## config.mk

```make
export PLATFORM = ihp-sg13g2
export DESIGN_NAME = dir_input_conditioner
export DESIGN_NICKNAME = d
export VERILOG_FILES = /design/src/rtl/dir_input_conditioner.sv
export SDC_FILE = /design/constraint.sdc
export NUM_CORES = 1
export LEC_CHECK = 0
export BUFFER_PORTS_ARGS = -buffer_cell sg13g2_buf_1
export CAP_MARGIN = 20
export CELL_PAD_IN_SITES_DETAIL_PLACEMENT = 1
export CELL_PAD_IN_SITES_GLOBAL_PLACEMENT = 1
export CORE_UTILIZATION = 45
export CTS_BUF_LIST = sg13g2_buf_4
export CTS_CLUSTER_SIZE = 7
export DETAILED_ROUTE_END_ITERATION = 8
export GPL_ROUTABILITY_DRIVEN = 0
export PLACE_DENSITY = 0.8
export SETUP_SLACK_MARGIN = 0.15
export SLEW_MARGIN = 15
export SYNTH_ARGS = -nofsm -noshare
export SYNTH_HDL_FRONTEND = slang
export SYNTH_SLANG_ARGS = --single-unit
```

## constraint.sdc

```tcl
create_clock -name clk -period 1.3 [get_ports clk]
set_clock_uncertainty 0.2 [all_clocks]
set_input_delay 0.13 -clock clk [delete_from_list [all_inputs] [get_ports clk]]
set_output_delay 0.13 -clock clk [all_outputs]
set_load 0.03 [all_outputs]
```

## src/rtl/dir_input_conditioner.sv

```systemverilog
// dir_input_conditioner: conditions the four active-low direction buttons for the motion logic.
// Each button is synchronised and debounced. Conflicting presses are flagged. The block emits
// rate-limited one-clock step strobes, one bit per direction.
// Optional feature: define DIR_COND_ACCEL_EN to double the repeat rate after a long hold.
module dir_input_conditioner #(
   parameter int unsigned DEBOUNCE_CYCLES = 500000,
   parameter int unsigned TICK_DIV        = 1250000
`ifdef DIR_COND_ACCEL_EN
   ,
   parameter int unsigned ACCEL_HOLD      = 8
`endif
) (
   input  logic       clk,
   input  logic       reset_n,
   input  logic [3:0] gpio,
   output logic [3:0] dir,
   output logic [3:0] step,
   output logic       conflict,
   output logic       err_latch,
   output logic [7:0] press_cnt
);

   localparam int unsigned DbW = (DEBOUNCE_CYCLES > 2) ? $clog2(DEBOUNCE_CYCLES) : 1;
   localparam int unsigned TkW = (TICK_DIV > 2) ? $clog2(TICK_DIV) : 1;
   localparam logic [DbW-1:0] DbLast = DbW'(DEBOUNCE_CYCLES - 1);
   localparam logic [TkW-1:0] TkLast = TkW'(TICK_DIV - 1);

   typedef enum logic [1:0] {StIdle, StHeld, StBlock} state_e;

   logic [3:0]     sync1_q, sync2_q;
   logic [3:0]     pressed;
   logic [DbW-1:0] db_cnt_q [4];
   logic [3:0]     dir_q;
   logic [TkW-1:0] tick_q;
   state_e         state_q;
   logic [3:0]     held_dir_q;
   logic [3:0]     step_q;
   logic           conflict_q;
   logic           err_q;
   logic [7:0]     cnt_q;
   logic           one_hot, multi, new_press, tick, fire;

   // Two-flop synchroniser; released buttons read as 1, so reset to all-ones.
   always_ff @(posedge clk or negedge reset_n) begin
      if (!reset_n) begin
         sync1_q <= 4'b1111;
         sync2_q <= 4'b1111;
      end else begin
         sync1_q <= gpio;
         sync2_q <= sync1_q;
      end
   end

   assign pressed = ~sync2_q;

   // Per-bit debounce: a level change is accepted only after it has stayed stable long enough.
   always_ff @(posedge clk or negedge reset_n) begin
      if (!reset_n) begin
         dir_q <= 4'b0000;
         for (int i = 0; i < 4; i++) db_cnt_q[i] <= '0;
      end else begin
         for (int i = 0; i < 4; i++) begin
            if (pressed[i] == dir_q[i]) begin
               db_cnt_q[i] <= '0;
            end else if (db_cnt_q[i] == DbLast) begin
               dir_q[i]    <= ~dir_q[i];
               db_cnt_q[i] <= '0;
            end else begin
               db_cnt_q[i] <= db_cnt_q[i] + 1'b1;
            end
         end
      end
   end

   assign one_hot   = (dir_q != 4'b0000) && ((dir_q & (dir_q - 4'd1)) == 4'b0000);
   assign multi     = (dir_q != 4'b0000) && !one_hot;
   // A press is a one-hot level that the FSM is not already holding (covers direct swaps).
   assign new_press = one_hot && ((state_q != StHeld) || (dir_q != held_dir_q));
   assign tick      = (tick_q == TkLast);

   // Repeat tick counter; restarts on each press so the first repeat is a full period later.
   always_ff @(posedge clk or negedge reset_n) begin
      if (!reset_n) begin
         tick_q <= '0;
      end else if (new_press || tick) begin
         tick_q <= '0;
      end else begin
         tick_q <= tick_q + 1'b1;
      end
   end

`ifdef DIR_COND_ACCEL_EN
   localparam int unsigned HoW = (ACCEL_HOLD > 1) ? $clog2(ACCEL_HOLD + 1) : 1;
   localparam logic [HoW-1:0] HoMax  = HoW'(ACCEL_HOLD);
   localparam logic [TkW-1:0] TkHalf = TkW'(TICK_DIV / 2 - 1);

   logic [HoW-1:0] hold_q;

   // Counts repeat ticks of an unbroken hold in one direction, saturating at the accel threshold.
   always_ff @(posedge clk or negedge reset_n) begin
      if (!reset_n) begin
         hold_q <= '0;
      end else if (!one_hot || new_press) begin
         hold_q <= '0;
      end else if (tick && (hold_q != HoMax)) begin
         hold_q <= hold_q + 1'b1;
      end
   end

   // Once accelerated, an extra strobe lands halfway through each tick period.
   assign fire = tick || ((hold_q == HoMax) && (tick_q == TkHalf));
`else
   assign fire = tick;
`endif

   // Step FSM with registered outputs: strobe on press and on repeat, block on conflicts.
   always_ff @(posedge clk or negedge reset_n) begin
      if (!reset_n) begin
         state_q    <= StIdle;
         held_dir_q <= 4'b0000;
         step_q     <= 4'b0000;
         conflict_q <= 1'b0;
         err_q      <= 1'b0;
         cnt_q      <= 8'd0;
      end else begin
         step_q     <= 4'b0000;
         conflict_q <= multi;
         if (dir_q == 4'b0000) begin
            state_q    <= StIdle;
            held_dir_q <= 4'b0000;
            err_q      <= 1'b0;
         end else if (multi) begin
            state_q    <= StBlock;
            held_dir_q <= 4'b0000;
            err_q      <= 1'b1;
         end else if (new_press) begin
            state_q    <= StHeld;
            held_dir_q <= dir_q;
            step_q     <= dir_q;
            cnt_q      <= cnt_q + 8'd1;
         end else if (fire) begin
            step_q     <= dir_q;
         end
      end
   end

   assign dir       = dir_q;
   assign step      = step_q;
   assign conflict  = conflict_q;
   assign err_latch = err_q;
   assign press_cnt = cnt_q;

endmodule

```

==> results.yml, run 1 <==
status:
  outcome: "finished with violations"
  failed_checks: "fanout limit, setup timing"
cells_and_area:
  seq_area_um2: 6380
  layout.nets: 838
  multi_input_area_um2: 4540
  area_growth_pct: 29.5
  diodes: 0
  fin_util_pct: 60.4
  drive_gt1_share_pct: 31.7
  fillers: 1487
synth:
  synth_commonest_cells: "dfrbpq_1 (129), nor2_1 (108), xnor2_1 (55), xor2_1 (52), nand2_1 (38)"
  synth_top_area_share_pct: 57.6
  syn_inst: 587
  syn_area_per_cell_um2: 18.7
  yosysSeqAreaShare_pct: 57.6
  syn_area_um2: 11000
  synth_warnings: 1
  synth_most_common_cell: "dfrbpq_1"
  ys_ff_latch: 129
  ys.flop_type: "dfrbpq_1"
  synth_cell_types: 29
  syn_nets: 593
  synth.area.top_cells: "dfrbpq_1 (58%), xnor2_1 (7.3%), nor2_1 (7.1%)"
  synth.largest_area_cell: "dfrbpq_1"
worst_setup_path:
  criticalPathCategory: "flip-flop to flip-flop"
  required_ns: 1.37
  cpPeakStageDelay_ns: 0.24
  critPathArrivalTime_ns: 1.56
  critPathTopFamily: "buffers and inverters"
  cp_cell_sequence: "nor2b_1 -> a22oi_1 -> a22oi_1 -> buf_2 -> buf_2 -> nand2_2 -> xnor2_1"
  crit_buf_inv: 2
  slowest_stage: "dfrbpq_2"
  crit_fanout: 8
  start_kind: "flip-flop"
  regToRegSetupSlack_ns: -0.20
  endpoint_kind: "flip-flop"
clocking:
  clk_latency_ns: 0.40
  clk_pin_slew_ns: 0.05
  numCtsBuffers: 49
  ctsLongestPathBuffers: 3
  cts_max_level: 5
  cts_tree: "done"
  cts.sinks: 129
  clk_root_buffer_cell: "buf_4"
sta:
  fmax_mhz: 667
  fanout_violations: 1
  fin_ws_ns: -0.199
  hold_violations: 0
  slew_headroom_pct: 85.8
  worstMarginPinSlew_ns: 0.356
  setup_viol: 62
  period_share_pct: 115
  slew_violations: 0
  fin_crit_ns: 1.50
  rsz0062_at_grt: "yes"
  tns_ns: -5.59
grt:
  track_usage_pct: 8.30
  grt_first_pass_wirelength_um: 35300
  grt_max_degree: 17
  antenna_found_initial: 0
  grt_remaining_overflow: 0
  grt_pass1_vias: 5231
pwr:
  vdd_ir_drop_max_v: 0.0105
  power.density_nw_per_um2: 578
  p_int_mw: 6.88
  p_comb_share_pct: 3.0
  p_leak_nw: 579
  power_switching_mw: 1.33
  power.share.sequential_pct: 65.9
  swShare_pct: 16.2
  pwr-share-clk_pct: 31.1
drt:
  ant_nets: 0
  wl_per_cell_um: 31.5
  dr_wl_metal4_um: 1640
  wl_um: 26300
  drt_iter0_drc: 375
  drtPass1Iterations: 4
  top_layer_used: "Metal5"
  drt-metal2-wl_um: 15400
  metal3_length_um: 9210
  vias: 5298
  route.detailed.drc: 0
  vias_per_cell: 6.35
die:
  die_area_um2: 36600
  start_util_pct: 46.7
  num_tap_cells: 0
  fp-row-count: 40
  core_area_um2: 23500
  die_x_um: 191
  ios: 24
  die_h_um: 191
place:
  place_ws_ns: -0.119
  io_buffers: 23
  hpwlAfterDp_um: 13600
flow_run:
  cap_violations: 0
worst_hold_path:
  hold_path_class: "input pin to flip-flop"
stage by stage:
stage,std cells,instance area [um2],total power [mW],hold WS (ns)
CTS,810,13700,8.10,0.0116
global placement,692,11900,5.64,-0.0151
detailed placement,692,11900,5.65,-0.0141
floorplan,587,11200,5.52,-0.0192
finish,834,14200,8.22,0.0344
global route,834,14200,8.45,0.0311
cells in the final DEF, fill, tap and decap left out, types with 10 or more instances in the layout:
cell	Yosys	routed
buf_1	19	125
dfrbpq_1	129	94
nor2_1	108	68
buf_4	6	61
xnor2_1	55	55
xor2_1	52	52
buf_2	5	52
nor2_2	2	42
dfrbpq_2	0	35
inv_1	27	31
nand3_1	29	29
buf_8	3	25
nand4_1	22	22
nand2_2	0	20
nand2_1	38	18
and3_1	11	11
dlygate4sd3_1	0	11
and2_1	12	10
power by group through the flow:
stage	Sequential, mW	Clock (mW)	Combinational (mW)
after floorplan	5.47	0	0.0543
after global placement	5.46	0	0.175
after detailed placement	5.47	0	0.184
after CTS	5.41	2.47	0.222
after global routing	5.41	2.78	0.267
final	5.41	2.56	0.247
worst paths after layout:
| path | start | to | cells past startpoint |
|---|---|---|---|
| setup / recovery | dir[1] | press_cnt[5] | 7 |
| max in group asynchronous | reset_n | db_cnt_q[4] | 3 |
| min in group asynchronous | reset_n | sync2_q[1] | 2 |
| hold reg to reg | press_cnt[2] | press_cnt[2] | 1 |
| setup reg to reg | dir[1] | press_cnt[5] | 7 |
| hold / removal | gpio[1] | sync1_q[1] | 3 |
cells by family (layout without fill, tap and decap cells):
kind of cell,Yosys count,in the layout,share of synthesized area (%)
flip-flops,129,129,57.6
AO/OA/AOI/OAI,12,12,1.02
buffers and inverters,60,307,4.45
AND/OR/NAND/NOR,277,277,22.5
multiplexers,2,2,0.331
XOR/XNOR,107,107,14.1
state kept, by name, indices dropped and copies added, names as in the netlist:
signal,flops
conflict,1
db_cnt_q,76
dir,4
err_latch,1
held_dir_q,4
press_cnt,8
state_q,2
step,4
sync1_q,4
sync2_q,4
tick_q,21
what timing repair did:
action	4_1_cts	5_1_grt
pin swaps	79	42
setup endpoints to repair	103	122
resized for setup	116	66
endpoints found under the hold margin	8	0
setup buffers	54	24
hold buffers	11	0
worst register-to-register path, stage delays in order, from the launching register on:
cell,delay [ns]
dfrbpq_2,0.24
nor2b_1,0.17
a22oi_1,0.12
a22oi_1,0.17
buf_2,0.18
buf_2,0.12
nand2_2,0.06
xnor2_1,0.12
area by class of cell:
| cell class | count | share of cell area [%] |
|---|---|---|
| Clock buffer | 49 | 5.00 |
| Clock inverter | 4 | 0.153 |
| Inverter | 27 | 1.03 |
| Multi-Input combinational cell | 398 | 31.9 |
| Sequential cell | 129 | 44.9 |
| Timing Repair Buffer | 227 | 17.0 |
layer usage:
layer / GRT usage [%] / up-vias
Metal4: 0.268 / 2
Metal5: 0 / -
Metal1: - / 2531
Metal3: 10.9 / 210
Metal2: 23.5 / 2555
No activity file was read; power rests on OpenSTA's default activity.
==> run 2: changes to the inputs <==
Settings changed: ABC_AREA set to 1, PLACE_DENSITY 0.8 to 0.82.
==> results.yml, run 2 <==
synth:
  ys_ff_latch: 129
  synth_most_common_cell: "dfrbpq_1"
  ys.flop_type: "dfrbpq_1"
  synth-xor-area-share_pct: 1.96
  synth-simple-area-share_pct: 29.6
  syn_inst: 608
  yosysSeqAreaShare_pct: 60.8
  synth_compound_area_share_pct: 1.35
  synth_mux_area_share_pct: 0.699
  synth_top_area_share_pct: 60.8
  synth_warnings: 1
  synth_cell_types: 27
  synth_commonest_cells: "dfrbpq_1 (129), nor2_1 (114), inv_1 (92), nor3_1 (84), nand2_1 (42)"
  syn_nets: 614
  synth.largest_area_cell: "dfrbpq_1"
  syn_area_per_cell_um2: 17.1
  synth_comb_area_leader: "simple AND/OR/NAND/NOR gates"
  syn_area_um2: 10400
  synth.area.top_cells: "dfrbpq_1 (61%), nor2_1 (8.0%), nor3_1 (7.3%)"
grt:
  track_usage_pct: 11.4
  antenna_found_initial: 0
  grt_busiest_layer: "Metal2"
  use_metal3_pct: 13.8
  grt_max_degree: 17
  grt_first_pass_wirelength_um: 44500
  metal4_usage_pct: 0.411
  grt_remaining_overflow: 0
  grt_util_metal2_pct: 33.3
  grt_pass1_vias: 6108
drt:
  drt_iter0_drc: 643
  wl_um: 38500
  drtPass1Iterations: 5
  vias: 6894
  wl_per_cell_um: 36.4
  route.detailed.drc: 0
  ant_nets: 0
  vias_per_cell: 6.51
cells_and_area:
  stdcell_area_um2: 16400
  diodes: 0
  area_growth_pct: 57.5
  largest_reg_flops: 76
  final_cell_mix: "buf_1 (246), dfrbpq_1 (109), nor3_2 (86), buf_2 (86), nor2_1 (68)"
  regMostFlops: "db_cnt_q"
  layout.nets: 1060
  final_common_cell: "buf_1"
  stdcell_count: 1059
  drive_gt1_share_pct: 43.0
sta:
  hold_violations: 0
  slew_violations: 0
  holdWs_ns: 0.00279
  worstMarginPinSlew_ns: 0.289
  slew_headroom_pct: 88.5
  fanout_violations: 1
  period_share_pct: 172
  setup_viol: 98
  fin_crit_ns: 2.24
  fin_ws_ns: -0.937
  rsz0062_at_grt: "yes"
  fmax_mhz: 447
worst_setup_path:
  criticalPathCategory: "flip-flop to flip-flop"
  r2r_cells: 15
  r2r_end: "db_cnt_q[71]"
  rr_startpoint: "db_cnt_q[59]"
  endpoint_kind: "flip-flop"
  start_kind: "flip-flop"
  crit_fanout: 3
  critPathArrivalTime_ns: 2.33
  regToRegSetupSlack_ns: -0.94
  required_ns: 1.40
pwr:
  power.share.sequential_pct: 64.0
  p_leak_nw: 367
  swShare_pct: 18.5
  power_switching_mw: 1.56
  p_int_mw: 6.87
  pwr-share-clk_pct: 33.0
  power.density_nw_per_um2: 515
  vdd_ir_drop_max_v: 0.00686
  p_comb_share_pct: 3.0
clocking:
  clk_latency_ns: 0.43
  cts_max_level: 5
  cts.sinks: 129
  clk_root_buffer_cell: "buf_4"
  clk_pin_slew_ns: 0.05
  numCtsBuffers: 49
  cts_tree: "done"
  ctsLongestPathBuffers: 3
die:
  fp-row-count: 39
  die_x_um: 187
  start_util_pct: 46.6
  ios: 24
  die_h_um: 187
  core_area_um2: 22300
  die_area_um2: 34900
  num_tap_cells: 0
worst_hold_path:
  min_from: "sync1_q[1]"
  min_path_cells: 0
  min_to: "sync2_q[1]"
  hold_path_class: "flip-flop to flip-flop"
flow_run:
  cap_violations: 0
status:
  outcome: "finished with violations"
  failed_checks: "fanout limit, setup timing"
place:
  postPlaceCellArea_um2: 12000
  hpwlAfterDp_um: 14200
  io_buffers: 23
  dp.cells: 810
run 2: cell count changes after synthesis, moves of 13 or more:
| cell | change |
|---|---|
| inv_1 | +65 |
| nor3_1 | +75 |
| xor2_1 | -45 |
| xnor2_1 | -48 |
| buf_1 | -13 |
| nor2b_2 | +14 |
run 2: power by group through the flow:
stage,sequential (mW),combinational (mW),clock (mW)
6_report,5.39,0.254,2.78
5_1_grt,5.39,0.271,2.94
4_1_cts,5.39,0.188,2.49
3_5_place_dp,5.45,0.160,0
3_3_place_gp,5.45,0.149,0
2_1_floorplan,5.46,0.0387,0
run 2: how the worst max path moves through the flow:
stage,startpoint,end,cells past startpoint
after global placement,tick_q[1],tick_q[20],11
after global routing,db_cnt_q[59],db_cnt_q[74],15
after CTS,db_cnt_q[57],db_cnt_q[74],14
after detailed placement,db_cnt_q[59],db_cnt_q[74],14
after floorplan,tick_q[1],tick_q[20],11
final,db_cnt_q[59],db_cnt_q[71],15
run 2: layout make-up:
| type | count | area, um2 |
|---|---|---|
| fillers | 1382 | 5930 |
| repair buffers | 404 | 4250 |
| flip-flops and latches | 129 | 6360 |
| clock inverters | 7 | 38.1 |
| inverters | 92 | 615 |
| multi-input cells | 378 | 4390 |
| clock buffers | 49 | 711 |
run 2: cells by family (layout without fill, tap and decap cells):
logic type / count (synthesis) / count (layout)
buf+inv: 101 / 552
flops: 129 / 129
compound gates: 15 / 15
mux: 4 / 4
simple gates: 345 / 345
xor+xnor: 14 / 14
run 2: critical path, stage by stage (launching register included):
cell,delay (ns)
dfrbpq_1,0.19
nand3_1,0.15
nor2b_2,0.12
nand2_2,0.10
nor2b_2,0.10
nand3_1,0.16
nor2b_2,0.09
nand2_2,0.09
nor2b_2,0.09
nand3_1,0.18
nor3_2,0.18
buf_2,0.13
buf_1,0.10
buf_1,0.09
buf_1,0.10
nor3_2,0.05
run 2: per-stage QoR:
stage	TNS, ns	util, %	total power [mW]	setup WS (ns)
2_1_floorplan	-11.71	-	5.49	-0.442
3_3_place_gp	-12.37	53.9	5.60	-0.398
3_5_place_dp	-17.86	54.0	5.61	-0.506
4_1_cts	-21.75	65.3	8.07	-0.454
5_1_grt	-53.12	73.4	8.60	-1.03
6_report	-44.04	73.4	8.43	-0.937
run 2: what timing repair did:
action,CTS,global route
setup buffers,111,72
pin swaps,45,68
gates resized for setup,171,230
hold buffers,8,2
endpoints found under the hold margin,15,2
endpoints found under the setup margin,96,129
run 2: routing by layer:
metal / part of all wire [%] / wire length [um]
Metal3: 33 / 12800
Metal4: 10 / 3860
Metal2: 57 / 21800
Metal5: 0.039 / 15
